### config.mk
export PLATFORM = ihp-sg13g2
export DESIGN_NAME = ean13_result_arbiter
export DESIGN_NICKNAME = d
export VERILOG_FILES = /design/src/rtl/ean13_result_arbiter_pkg.sv /design/src/rtl/ean13_result_arbiter_checksum_seq.sv /design/src/rtl/ean13_result_arbiter.sv
export SDC_FILE = /design/constraint.sdc
export NUM_CORES = 1
export LEC_CHECK = 0
export ABC_CLOCK_PERIOD_IN_PS = 3050
export BUFFER_PORTS_ARGS = -buffer_cell sg13g2_buf_1
export CAP_MARGIN = 15
export CORE_AREA = 20 20 216 219
export CTS_BUF_LIST = sg13g2_buf_16
export CTS_CLUSTER_DIAMETER = 150
export DETAILED_ROUTE_END_ITERATION = 8
export DIE_AREA = 0 0 236 239
export GPL_ROUTABILITY_DRIVEN = 0
export PLACE_DENSITY = 0.88
export RECOVER_POWER = 50
export SYNTH_ARGS = -nofsm -noshare
export SYNTH_HDL_FRONTEND = slang
export SYNTH_HIERARCHICAL = 1
export SYNTH_SLANG_ARGS = --single-unit
### constraint.sdc
create_clock -name iClk -period 3.05 [get_ports iClk]
set_input_delay 0.1525 -clock iClk [delete_from_list [all_inputs] [get_ports iClk]]
set_output_delay 0.1525 -clock iClk [all_outputs]
set_load 0.02 [all_outputs]
### src/rtl/ean13_result_arbiter_pkg.sv
// Shared types and helpers for the EAN-13 result arbiter: one-hot FSM states,
// code geometry, checksum weighting and mod-10 reduction.
package ean13_result_arbiter_pkg;

  localparam int EAN_DIGITS = 13;
  localparam int CODE_W     = 4 * EAN_DIGITS;

  typedef enum logic [3:0] {
    ST_IDLE    = 4'b0001,
    ST_CHECK   = 4'b0010,
    ST_VOTE    = 4'b0100,
    ST_PUBLISH = 4'b1000
  } arbState_t;

  // Leading digit (index 0) has weight 1, then 3,1,3,... ending on weight 1.
  function automatic logic [1:0] digitWeight(input logic [3:0] idx);
    return idx[0] ? 2'd3 : 2'd1;
  endfunction

  // Compare/subtract chain; exact for any sum below 60.
  function automatic logic [3:0] mod10(input logic [5:0] sum);
    logic [5:0] s;
    s = sum;
    if (s >= 6'd40) s = s - 6'd40;
    if (s >= 6'd20) s = s - 6'd20;
    if (s >= 6'd10) s = s - 6'd10;
    return s[3:0];
  endfunction

endpackage

### src/rtl/ean13_result_arbiter_checksum_seq.sv
// Serial EAN-13 check-digit datapath: one digit per cycle after start, leading digit first.
module ean13_checksum_seq
  import ean13_result_arbiter_pkg::*;
(
  input  logic       iClk,
  input  logic       iRstN,
  input  logic       start,
  input  logic [3:0] digit,
  output logic [3:0] digitIdx,
  output logic       done,
  output logic       ok
);

  logic [3:0] acc;
  logic       bad;
  logic       busy;
  logic [5:0] sum;

  always_comb begin
    sum = 6'(acc) + 6'(digitWeight(digitIdx)) * 6'(digit);
  end

  // done flags the cycle consuming the last digit; ok is meaningful the cycle after.
  assign done = busy && (digitIdx == 4'(EAN_DIGITS - 1));
  assign ok   = (acc == 4'd0) && !bad;

  // NOTE: sequential state uses non-blocking assignments so every register samples pre-edge values.
  always_ff @(posedge iClk or negedge iRstN) begin
    if (!iRstN) begin
      acc      <= '0;
      bad      <= 1'b0;
      busy     <= 1'b0;
      digitIdx <= '0;
    end else if (start) begin
      acc      <= '0;
      bad      <= 1'b0;
      busy     <= 1'b1;
      digitIdx <= '0;
    end else if (busy) begin
      acc      <= mod10(sum);
      bad      <= bad | (digit > 4'd9);
      digitIdx <= digitIdx + 4'd1;
      if (done) busy <= 1'b0;
    end
  end

endmodule

### src/rtl/ean13_result_arbiter.sv
// EAN-13 scan sequencer: line window, capture, serial check digit, vote and publish.
// Define EAN_ARB_STATS_EN to add the oStatOk/oStatErr/oStatDrop saturating counters.
module ean13_result_arbiter
  import ean13_result_arbiter_pkg::*;
#(
  parameter int LINE_FIRST  = 4,
  parameter int LINE_LAST   = 11,
  parameter int VOTE_COUNT  = 3,
  parameter int HOLD_FRAMES = 2
) (
  input  logic              iClk,
  input  logic              iRstN,
  input  logic              iFrameStart,
  input  logic              iLineStart,
  input  logic              iNewData,
  input  logic [CODE_W-1:0] iDataCode,
  output logic              oScanEnable,
  output logic [CODE_W-1:0] oCode,
  output logic              oValid,
  input  logic              iReady,
  output logic              oChkErr,
  output logic              oDrop
`ifdef EAN_ARB_STATS_EN
  ,
  output logic [15:0]       oStatOk,
  output logic [15:0]       oStatErr,
  output logic [15:0]       oStatDrop
`endif
);

  arbState_t         state;
  logic              newPrev;
  logic              newEdge;
  logic [4:0]        lineCnt;
  logic [CODE_W-1:0] capReg;
  logic [CODE_W-1:0] cand;
  logic [CODE_W-1:0] lastPub;
  logic [3:0]        matchCnt;
  logic [3:0]        missCnt;
  logic [3:0]        voteCnt;
  logic              pubLock;
  logic              seenThisFrame;
  logic              chkStart;
  logic              chkDone;
  logic              chkOk;
  logic [3:0]        chkIdx;
  logic [3:0]        chkDigit;

  assign newEdge  = iNewData & ~newPrev;
  assign chkStart = (state == ST_IDLE) && newEdge;

  // NOTE: always_comb outputs get a default first so no path can infer a latch.
  always_comb begin
    chkDigit = '0;
    for (int i = 0; i < EAN_DIGITS; i++) begin
      if (chkIdx == 4'(i)) chkDigit = capReg[CODE_W-1-4*i -: 4];
    end
    voteCnt = 4'd1;
    if (capReg == cand) voteCnt = (matchCnt == 4'hF) ? matchCnt : matchCnt + 4'd1;
  end

  ean13_checksum_seq uChecksum (
    .iClk    (iClk),
    .iRstN   (iRstN),
    .start   (chkStart),
    .digit   (chkDigit),
    .digitIdx(chkIdx),
    .done    (chkDone),
    .ok      (chkOk)
  );

  always_ff @(posedge iClk or negedge iRstN) begin
    if (!iRstN) begin
      state         <= ST_IDLE;
      newPrev       <= 1'b0;
      lineCnt       <= '0;
      oScanEnable   <= 1'b0;
      capReg        <= '0;
      cand          <= '0;
      lastPub       <= '0;
      matchCnt      <= '0;
      missCnt       <= '0;
      pubLock       <= 1'b0;
      seenThisFrame <= 1'b0;
      oCode         <= '0;
      oValid        <= 1'b0;
      oChkErr       <= 1'b0;
      oDrop         <= 1'b0;
    end else begin
      newPrev     <= iNewData;
      oChkErr     <= 1'b0;
      oDrop       <= newEdge && (state != ST_IDLE);

      if (iFrameStart)                         lineCnt <= '0;
      else if (iLineStart && lineCnt != 5'd31) lineCnt <= lineCnt + 5'd1;
      oScanEnable <= (lineCnt >= 5'(LINE_FIRST)) && (lineCnt <= 5'(LINE_LAST));

      // Hold-off: a published code stays locked until HOLD_FRAMES frames pass without it.
      if (iFrameStart) begin
        if (pubLock && !seenThisFrame) begin
          if (5'(missCnt) + 5'd1 >= 5'(HOLD_FRAMES)) begin
            pubLock <= 1'b0;
            missCnt <= '0;
          end else begin
            missCnt <= missCnt + 4'd1;
          end
        end else begin
          missCnt <= '0;
        end
        seenThisFrame <= 1'b0;
      end

      unique case (state)
        ST_IDLE: begin
          if (newEdge) begin
            capReg <= iDataCode;
            state  <= ST_CHECK;
          end
        end
        ST_CHECK: begin
          if (chkDone) state <= ST_VOTE;
        end
        ST_VOTE: begin
          state <= ST_IDLE;
          if (!chkOk) begin
            oChkErr <= 1'b1;
          end else begin
            cand     <= capReg;
            matchCnt <= voteCnt;
            if (pubLock && capReg == lastPub) begin
              seenThisFrame <= 1'b1;
            end else if (voteCnt == 4'(VOTE_COUNT)) begin
              oCode  <= capReg;
              oValid <= 1'b1;
              state  <= ST_PUBLISH;
            end
          end
        end
        ST_PUBLISH: begin
          if (iReady) begin
            oValid        <= 1'b0;
            lastPub       <= oCode;
            pubLock       <= 1'b1;
            matchCnt      <= '0;
            seenThisFrame <= 1'b1;
            state         <= ST_IDLE;
          end
        end
        default: state <= ST_IDLE;
      endcase
    end
  end

`ifdef EAN_ARB_STATS_EN
  always_ff @(posedge iClk or negedge iRstN) begin
    if (!iRstN) begin
      oStatOk   <= '0;
      oStatErr  <= '0;
      oStatDrop <= '0;
    end else begin
      if (oValid && iReady && oStatOk != 16'hFFFF) oStatOk   <= oStatOk + 16'd1;
      if (oChkErr && oStatErr != 16'hFFFF)         oStatErr  <= oStatErr + 16'd1;
      if (oDrop && oStatDrop != 16'hFFFF)          oStatDrop <= oStatDrop + 16'd1;
    end
  end
`endif

endmodule

==> impl_metrics.ini, run 1 <==
[outcome]
outcome = finished, final reports clean

[finish]
layout.nets = 1278
antennaDiodeCount = 0
final_cells = 1221
drive_above_1_share_pct = 4.67
syn_to_final_growth_pct = 7.69
final_util_pct = 64.6
fin_area_um2 = 24400

[route]
wirelength_metal2_um = 21300
drc = 0
wl_metal4_um = 2880
vias = 8740
drtIter0Drc = 728
dr.pass1.iters = 4
ant_nets = 0
wl_per_cell_um = 35.9
wl_metal3_um = 19300
routed_wl_um = 43800
route.detailed.vias_per_inst = 7.16

[worst_setup_path]
worstReg2RegStart = uChecksum/digitIdx[2]
cp.required_ps = 3180
cp.arrival_ps = 2760
startpoint_type = flip-flop
cp_max_fo = 8
startpoint = uChecksum/digitIdx[2]
end_kind = flip-flop
critPathKind = reg -> reg

[global_route]
grt_antenna_before_repair = 0
grt-ovfl-total = 0
grt_pass1_wl_um = 65700
groute.usage.overall_pct = 10.1
grt_start_max_net_pins = 9
grt_pass1_vias = 8686

[clock_network]
hold_buffers = 1
clk_pin_slew_ps = 30
htree_levels = 3
numCtsBuffers = 39
cts_tree = done
post-cts-setup-buffers = 0
cts.sinks = 239
cts.path.max_buffers = 3
cts-root-buf = buf_16
cts_resized = 0
insertion_delay_ps = 260

[synth]
synth_seq_cells = 239
syn_area_per_cell_um2 = 21.3
yosys_warnings = 4
synth_area_leader_cell = dfrbpq_1
synth.distinct_cells = 33
syn_area_um2 = 22700
synth_nets = 1120
synth_top_area_share_pct = 51.7
synth.most_common_cell = dfrbpq_1
postSynthCellCount = 1062
yosys-top-cells-count = 239 x dfrbpq_1, 200 x mux2_1, 71 x xor2_1
netlist_top_cells_area = dfrbpq_1 52%, mux2_1 16%, xor2_1 4.5%
synth_flop_cell = dfrbpq_1
seq_area_frac_synth_pct = 51.7

[floorplanning]
die_h_um = 239
start_util_pct = 60.0
taps = 0
dieArea_um2 = 56400
dieWidth_um = 236
rows = 51
core_um2 = 37800
io_pins = 114

[sta]
fin_setup_tns_ps = 0
fin_skew_ps = 9.51
drv_fanout = 0
min_period_ps = 2630
period_share_pct = 86.2
worst_slack_ps = 420
slew_violations = 0
fmax_mhz = 380
setup_viol = 0
tightest_slew_ps = 605
hold_viol_final = 0
maxSlewHeadroom_pct = 75.9
rsz0062_at_grt = false

[hold_path]
min-delay-start = iDataCode[21]
hp-class = in -> reg

[placed_design]
portBuffers = 113
dp_hpwl_um = 34100
placedCellCount = 1178
dpl_worst_slack_ps = 518
place_area_um2 = 22500

[power_and_ir_drop]
leakagePower_uw = 1.02
power_density_nw_per_um2 = 483
vdd_drop_max_mv = 11.5

[flow_run]
max_cap_viol_count = 0
## worst max-delay path, stage by stage, from the launching register on
cell	delay [ps]
dfrbpq_1	250
buf_1	180
mux2_1	190
a22oi_1	90
nand2b_1	90
nand4_1	240
buf_1	200
nor2b_1	130
a22oi_1	120
nand3_1	150
a22oi_1	300
nor2_2	120
xnor2_1	160
a221oi_1	190
a21oi_1	90
## through the flow
stage	power (uW)	hold slack (ps)
2_1_floorplan	8470	185
5_1_grt	12200	30.4
3_3_place_gp	8670	264
4_1_cts	11700	36.9
3_5_place_dp	8790	266
6_report	11800	60.8
## path summary, 6_finish.rpt
path                            cells after the start  slack (ps)          endpoint
worst max-delay path                               14         420  uChecksum/acc[2]
worst min register to register                      1         280       oScanEnable
worst max register to register                     14         420  uChecksum/acc[2]
max in group asynchronous                           5        1870        capReg[47]
min in group asynchronous                           1         180        capReg[13]
worst min-delay path                                3          60        capReg[21]
## cells in the final DEF (no fill, tap or decap), types with 3 or more instances in the layout
master / synthesis / final
a21o_1: 9 / 9
a21oi_1: 16 / 16
a221oi_1: 7 / 7
a22oi_1: 28 / 28
and2_1: 15 / 15
and4_1: 4 / 4
buf_1: 27 / 208
buf_16: 6 / 41
buf_2: 15 / 3
dfrbpq_1: 239 / 239
inv_1: 36 / 37
mux2_1: 200 / 200
mux2_2: 7 / 7
mux4_1: 3 / 3
nand2_1: 45 / 45
nand2b_1: 11 / 11
nand3_1: 24 / 24
nand3b_1: 5 / 5
nand4_1: 26 / 26
nor2_1: 45 / 45
nor2b_1: 14 / 14
nor3_1: 10 / 10
nor4_1: 32 / 32
nor4_2: 5 / 5
o21ai_1: 57 / 57
or2_1: 8 / 8
xnor2_1: 47 / 47
xor2_1: 71 / 71
## sequential cells by signal (all words and copies together), names as in the netlist, 4 cells and up
signal              cells
state                   4
lineCnt                 5
lastPub                52
oCode                  52
cand                   52
uChecksum/acc           4
capReg                 52
uChecksum/digitIdx      4
matchCnt                4
## power breakdown
part | switching [uW] | internal (uW)
Sequential | 634 | 4860
Combinational | 1950 | 1470
Clock | 927 | 1960
## routing by layer
layer | vias up | track usage (%) | share of wire [%]
Metal2 | 4057 | 24.4 | 49
Metal5 | - | 0.124 | 0.58
Metal1 | 4213 | - | -
Metal3 | 447 | 16.2 | 44
Metal4 | 23 | 0.578 | 6.6
## final cells by class
cell class	count	area [um2]
multi-input combinational	692	9070
clock buffer	41	1860
fill	1673	13400
clock inverter	1	5.44
inverter	36	196
sequential	239	11700
timing repair buffer	212	1550
## logic make-up (layout without fill, tap and decap cells)
logic type	Yosys count	count (layout)	share of synthesized area, %
AND/OR/NAND/NOR	247	247	10.1
flip-flops	239	239	51.7
XOR/XNOR	118	118	7.56
multiplexers	210	210	17.1
buffers and inverters	131	290	8.27
AO/OA/AOI/OAI	117	117	5.22
No activity file was read; power rests on OpenSTA's default activity.
==> inputs of run 2 (changes only) <==
--- a/config.mk
+++ b/config.mk
@@ -8,13 +8,13 @@
 export ABC_CLOCK_PERIOD_IN_PS = 3050
 export BUFFER_PORTS_ARGS = -buffer_cell sg13g2_buf_1
 export CAP_MARGIN = 15
-export CORE_AREA = 20 20 216 219
+export CORE_AREA = 20 20 224 227
 export CTS_BUF_LIST = sg13g2_buf_16
 export CTS_CLUSTER_DIAMETER = 150
 export DETAILED_ROUTE_END_ITERATION = 8
-export DIE_AREA = 0 0 236 239
+export DIE_AREA = 0 0 244 247
 export GPL_ROUTABILITY_DRIVEN = 0
-export PLACE_DENSITY = 0.88
+export PLACE_DENSITY = 0.82
 export RECOVER_POWER = 50
 export SYNTH_ARGS = -nofsm -noshare
 export SYNTH_HDL_FRONTEND = slang
==> run 2 against run 1 <==
  * Power is essentially flat
  * Combinational power is essentially flat
  * Utilization shrank 5.7 points
  * Worst setup slack lost 72 ps
  * Clock skew shrank 3.5 ps
  * Hold slack gained 13 ps
  * Clock power is essentially flat
==> impl_metrics.ini, run 2 (same netlist as run 1, synthesis figures left out) <==
[outcome]
outcome = finished, final reports clean

[global_route]
grt_pass1_wl_um = 65700
grt_start_max_net_pins = 9
grt_antenna_before_repair = 0
grt_pass1_vias = 8803
groute.usage.overall_pct = 9.53
grt-ovfl-total = 0

[sta]
min_period_ps = 2700
setup_viol = 0
hold_viol_final = 0
maxSlewHeadroom_pct = 78.9
fin_setup_tns_ps = 0
slew_violations = 0
fmax_mhz = 370
period_share_pct = 88.6
fin_skew_ps = 6.01
tightest_slew_ps = 528
rsz0062_at_grt = false
drv_fanout = 0

[clock_network]
numCtsBuffers = 39
htree_levels = 3
insertion_delay_ps = 260
post-cts-setup-buffers = 0
cts_resized = 0
cts.path.max_buffers = 3
cts.sinks = 239
cts-root-buf = buf_16
cts_tree = done
clk_pin_slew_ps = 20

[flow_run]
max_cap_viol_count = 0

[finish]
drive_above_1_share_pct = 4.63
num-fill-cells = 2002
layout_commonest_cell = dfrbpq_1
syn_to_final_growth_pct = 8.07
antennaDiodeCount = 0
final_cell_mix = 239 x dfrbpq_1, 219 x buf_1, 200 x mux2_1, 71 x xor2_1, 57 x o21ai_1
layout.nets = 1289

[route]
ant_nets = 0
route.detailed.vias_per_inst = 7.00
drc = 0
wl_per_cell_um = 35.4
drtIter0Drc = 574
dr.pass1.iters = 4
routed_wl_um = 43700
vias = 8621

[floorplanning]
io_pins = 114
start_util_pct = 54.5
die_h_um = 247
rows = 54
taps = 0
dieWidth_um = 244
dieArea_um2 = 60300
core_um2 = 41500

[worst_setup_path]
cp.required_ps = 3180
cp.arrival_ps = 2840
critPathKind = reg -> reg
cp_max_fo = 8
end_kind = flip-flop
startpoint_type = flip-flop

[power_and_ir_drop]
power.total_uw = 11800
leakagePower_uw = 1.25
power_density_nw_per_um2 = 482
vdd_drop_max_mv = 9.68

[hold_path]
hp-class = in -> reg

[placed_design]
dp_hpwl_um = 33800
portBuffers = 113
==> run 2: changes by cell type in the layout (fill, tap and decap cells not counted) <==
cell,before,now
buf_1,208,219
buf_2,3,2
buf_4,0,1
==> run 2: critical path: stages (launching register included) <==
cell and delay (ps):
dfrbpq_1 250, buf_1 180, mux2_1 190, nand2_1 50
o21ai_1 60, o21ai_1 100, nand4_1 280, buf_1 200
buf_1 160, nand3_1 70, a21o_1 110, nand3_1 290
o21ai_1 250, a21oi_1 120, o21ai_1 120, and4_1 160
==> run 2: stage by stage <==
stage	util (%)	instances	hold slack, ps	cell area (um2)	setup slack [ps]
after floorplan	-	1062	185	22700	765
after global placement	54.4	1189	269	22600	549
after detailed placement	54.4	1189	268	22600	439
after CTS	58.9	1232	54.3	24500	412
after global routing	58.9	1232	40.5	24500	79.7
final	58.9	1232	73.3	24500	348
==> run 2: report_power, final <==
group	internal (uW)	switching, uW
clock	1960	932
combinational	1480	1940
sequential	4860	624
total	8290	3500
==> run 2: cell type report <==
type                       count  area, um2  area share (%)
clock inverter                 1       5.44          0.0222
inverter                      36        196           0.800
multi-input combinational    692       9070            37.1
sequential                   239      11700            47.8
timing repair buffer         223       1640            6.69
clock buffer                  41       1860            7.60
==> run 2: path summary, 6_finish.rpt <==
check / start / to / slack [ps] / cells after the start
worst max-delay path: uChecksum/digitIdx[2] / uChecksum/acc[1] / 350 / 15
worst min-delay path: iDataCode[48] / capReg[48] / 70 / 3
worst max register to register: uChecksum/digitIdx[2] / uChecksum/acc[1] / 350 / 15
worst min register to register: lineCnt[4] / oScanEnable / 280 / 1
max in group asynchronous: iRstN / oCode[48] / 1930 / 5
min in group asynchronous: iRstN / lastPub[18] / 380 / 2
==> run 2: per-layer routing <==
metal / track usage, % / part of all wire, % / routed length [um]
Metal3: 14.7 / 43 / 18800
Metal4: 0.609 / 5.1 / 2240
Metal5: 0 / 0.039 / 17
Metal2: 23.7 / 52 / 22700
==> run 2: repair_timing <==
item	CTS	global route
hold buffers	1	0
setup endpoints to repair	0	0
endpoints found under the hold margin	1	0
==> inputs of run 3 (changes only) <==
==> constraint.sdc (replaced) <==
create_clock -name iClk -period 3.05 [get_ports iClk]
set_input_delay 0.305 -clock iClk [delete_from_list [all_inputs] [get_ports iClk]]
set_output_delay 0.305 -clock iClk [all_outputs]
set_load 0.02 [all_outputs]
==> run 3 against run 2 <==
  * Fmax decreased by 0.80%
  * Worst setup slack got worse by 22 ps
  * Register-to-register slack got worse by 20 ps
  * Utilization decreased by 0.083 points
  * Clock skew increased by 0.67 ps
  * Combinational power about the same
  * Critical endpoint unchanged
  * Largest cell class unchanged
==> impl_metrics.ini, run 3 (same netlist as run 1, synthesis figures left out) <==
[floorplanning]
dieWidth_um = 244
dieArea_um2 = 60300
taps = 0
die_h_um = 247
core_um2 = 41500
rows = 54
start_util_pct = 54.5
io_pins = 114

[finish]
drive_above_1_share_pct = 4.80
layout.nets = 1285
syn_to_final_growth_pct = 7.91
ff_latch_area_um2 = 11700
num-fill-cells = 1967
layout_commonest_cell = dfrbpq_1
final_util_pct = 58.8
multiInputGateArea_um2 = 9070
final_cells = 1228
final_cell_mix = 239 x dfrbpq_1, 214 x buf_1, 200 x mux2_1, 71 x xor2_1, 57 x o21ai_1
antennaDiodeCount = 0

[sta]
fmax_mhz = 367
fin_skew_ps = 6.68
rsz0062_at_grt = false
period_share_pct = 89.3
fin_setup_tns_ps = 0
tightest_slew_ps = 479
worst_slack_ps = 326
min_period_ps = 2720
maxSlewHeadroom_pct = 80.9
slew_violations = 0
drv_fanout = 0
hold_viol_final = 0
setup_viol = 0

[route]
route.detailed.vias_per_inst = 6.97
ant_nets = 0
routed_wl_um = 43600
dr.pass1.iters = 4
wl_per_cell_um = 35.5
vias = 8565
drtIter0Drc = 554
drc = 0

[power_and_ir_drop]
leakagePower_uw = 1.25
power_density_nw_per_um2 = 484
power.total_uw = 11800
vdd_drop_max_mv = 17.1

[clock_network]
numCtsBuffers = 39
cts-root-buf = buf_16
cts.sinks = 239
clk_pin_slew_ps = 20
cts_tree = done
hold_buffers = 0
insertion_delay_ps = 260
htree_levels = 3
post-cts-setup-buffers = 0
cts.path.max_buffers = 3
cts_resized = 0

[hold_path]
hp-class = in -> reg

[placed_design]
placedCellCount = 1186
portBuffers = 113
dp_hpwl_um = 33600
dpl_worst_slack_ps = 443

[global_route]
grt_antenna_before_repair = 0
grt_pass1_vias = 8818
grt-ovfl-total = 0
grt_start_max_net_pins = 9
grt_pass1_wl_um = 65300
groute.usage.overall_pct = 9.49

[worst_setup_path]
cp.required_ps = 3180
cp.arrival_ps = 2860
critPathKind = reg -> reg
cp_max_fo = 8
startpoint_type = flip-flop
end_kind = flip-flop

[flow_run]
max_cap_viol_count = 0

[outcome]
outcome = finished, final reports clean
run 3: changes by cell type in the layout (fill, tap and decap cells not counted), sizes merged:
cell / change
buf: -3
dlygate4sd3: -1
run 3: metal layers:
metal | up-vias | wire [um] | global-route usage, %
Metal1 | 4227 | - | -
Metal2 | 3987 | 22200 | 23.4
Metal3 | 337 | 18600 | 14.6
Metal4 | 14 | 2650 | 0.860
Metal5 | - | 114 | 0.0466
run 3: critical path, stage by stage (launching register included):
cell,delay [ps]
dfrbpq_1,230
buf_1,130
buf_1,190
mux2_1,200
a22oi_1,90
o21ai_1,70
a22oi_1,90
o21ai_1,90
buf_1,170
xor2_1,220
a21o_1,140
nand3_1,280
o21ai_1,260
a21oi_1,130
o21ai_1,140
and4_1,170
run 3: final timing paths:
check / from / end / slack (ps) / cells after the start
worst max register to register: uChecksum/digitIdx[1] / uChecksum/acc[1] / 330 / 15
max in group asynchronous: iRstN / capReg[32] / 1690 / 5
min in group asynchronous: iRstN / lastPub[14] / 390 / 1
worst max-delay path: uChecksum/digitIdx[1] / uChecksum/acc[1] / 330 / 15
worst min-delay path: iNewData / newPrev / 160 / 1
worst min register to register: lineCnt[4] / oScanEnable / 280 / 1
run 3: power by group:
| group | internal (uW) | switching (uW) |
|---|---|---|
| Clock | 1960 | 937 |
| Combinational | 1480 | 1980 |
| Sequential | 4860 | 621 |
| Total | 8290 | 3530 |
run 3: cell type report:
| type | count | area share, % |
|---|---|---|
| Clock inverter | 1 | 0.0223 |
| Clock buffer | 41 | 7.61 |
| Timing Repair Buffer | 219 | 6.56 |
| Inverter | 36 | 0.802 |
| Sequential cell | 239 | 47.9 |
| Multi-Input combinational cell | 692 | 37.1 |
run 3: per-stage QoR:
step	hold slack, ps	instance area, um2
after CTS	144	24400
after global placement	268	22600
after detailed placement	275	22600
final	163	24400
after global routing	140	24400
after floorplan	256	22700
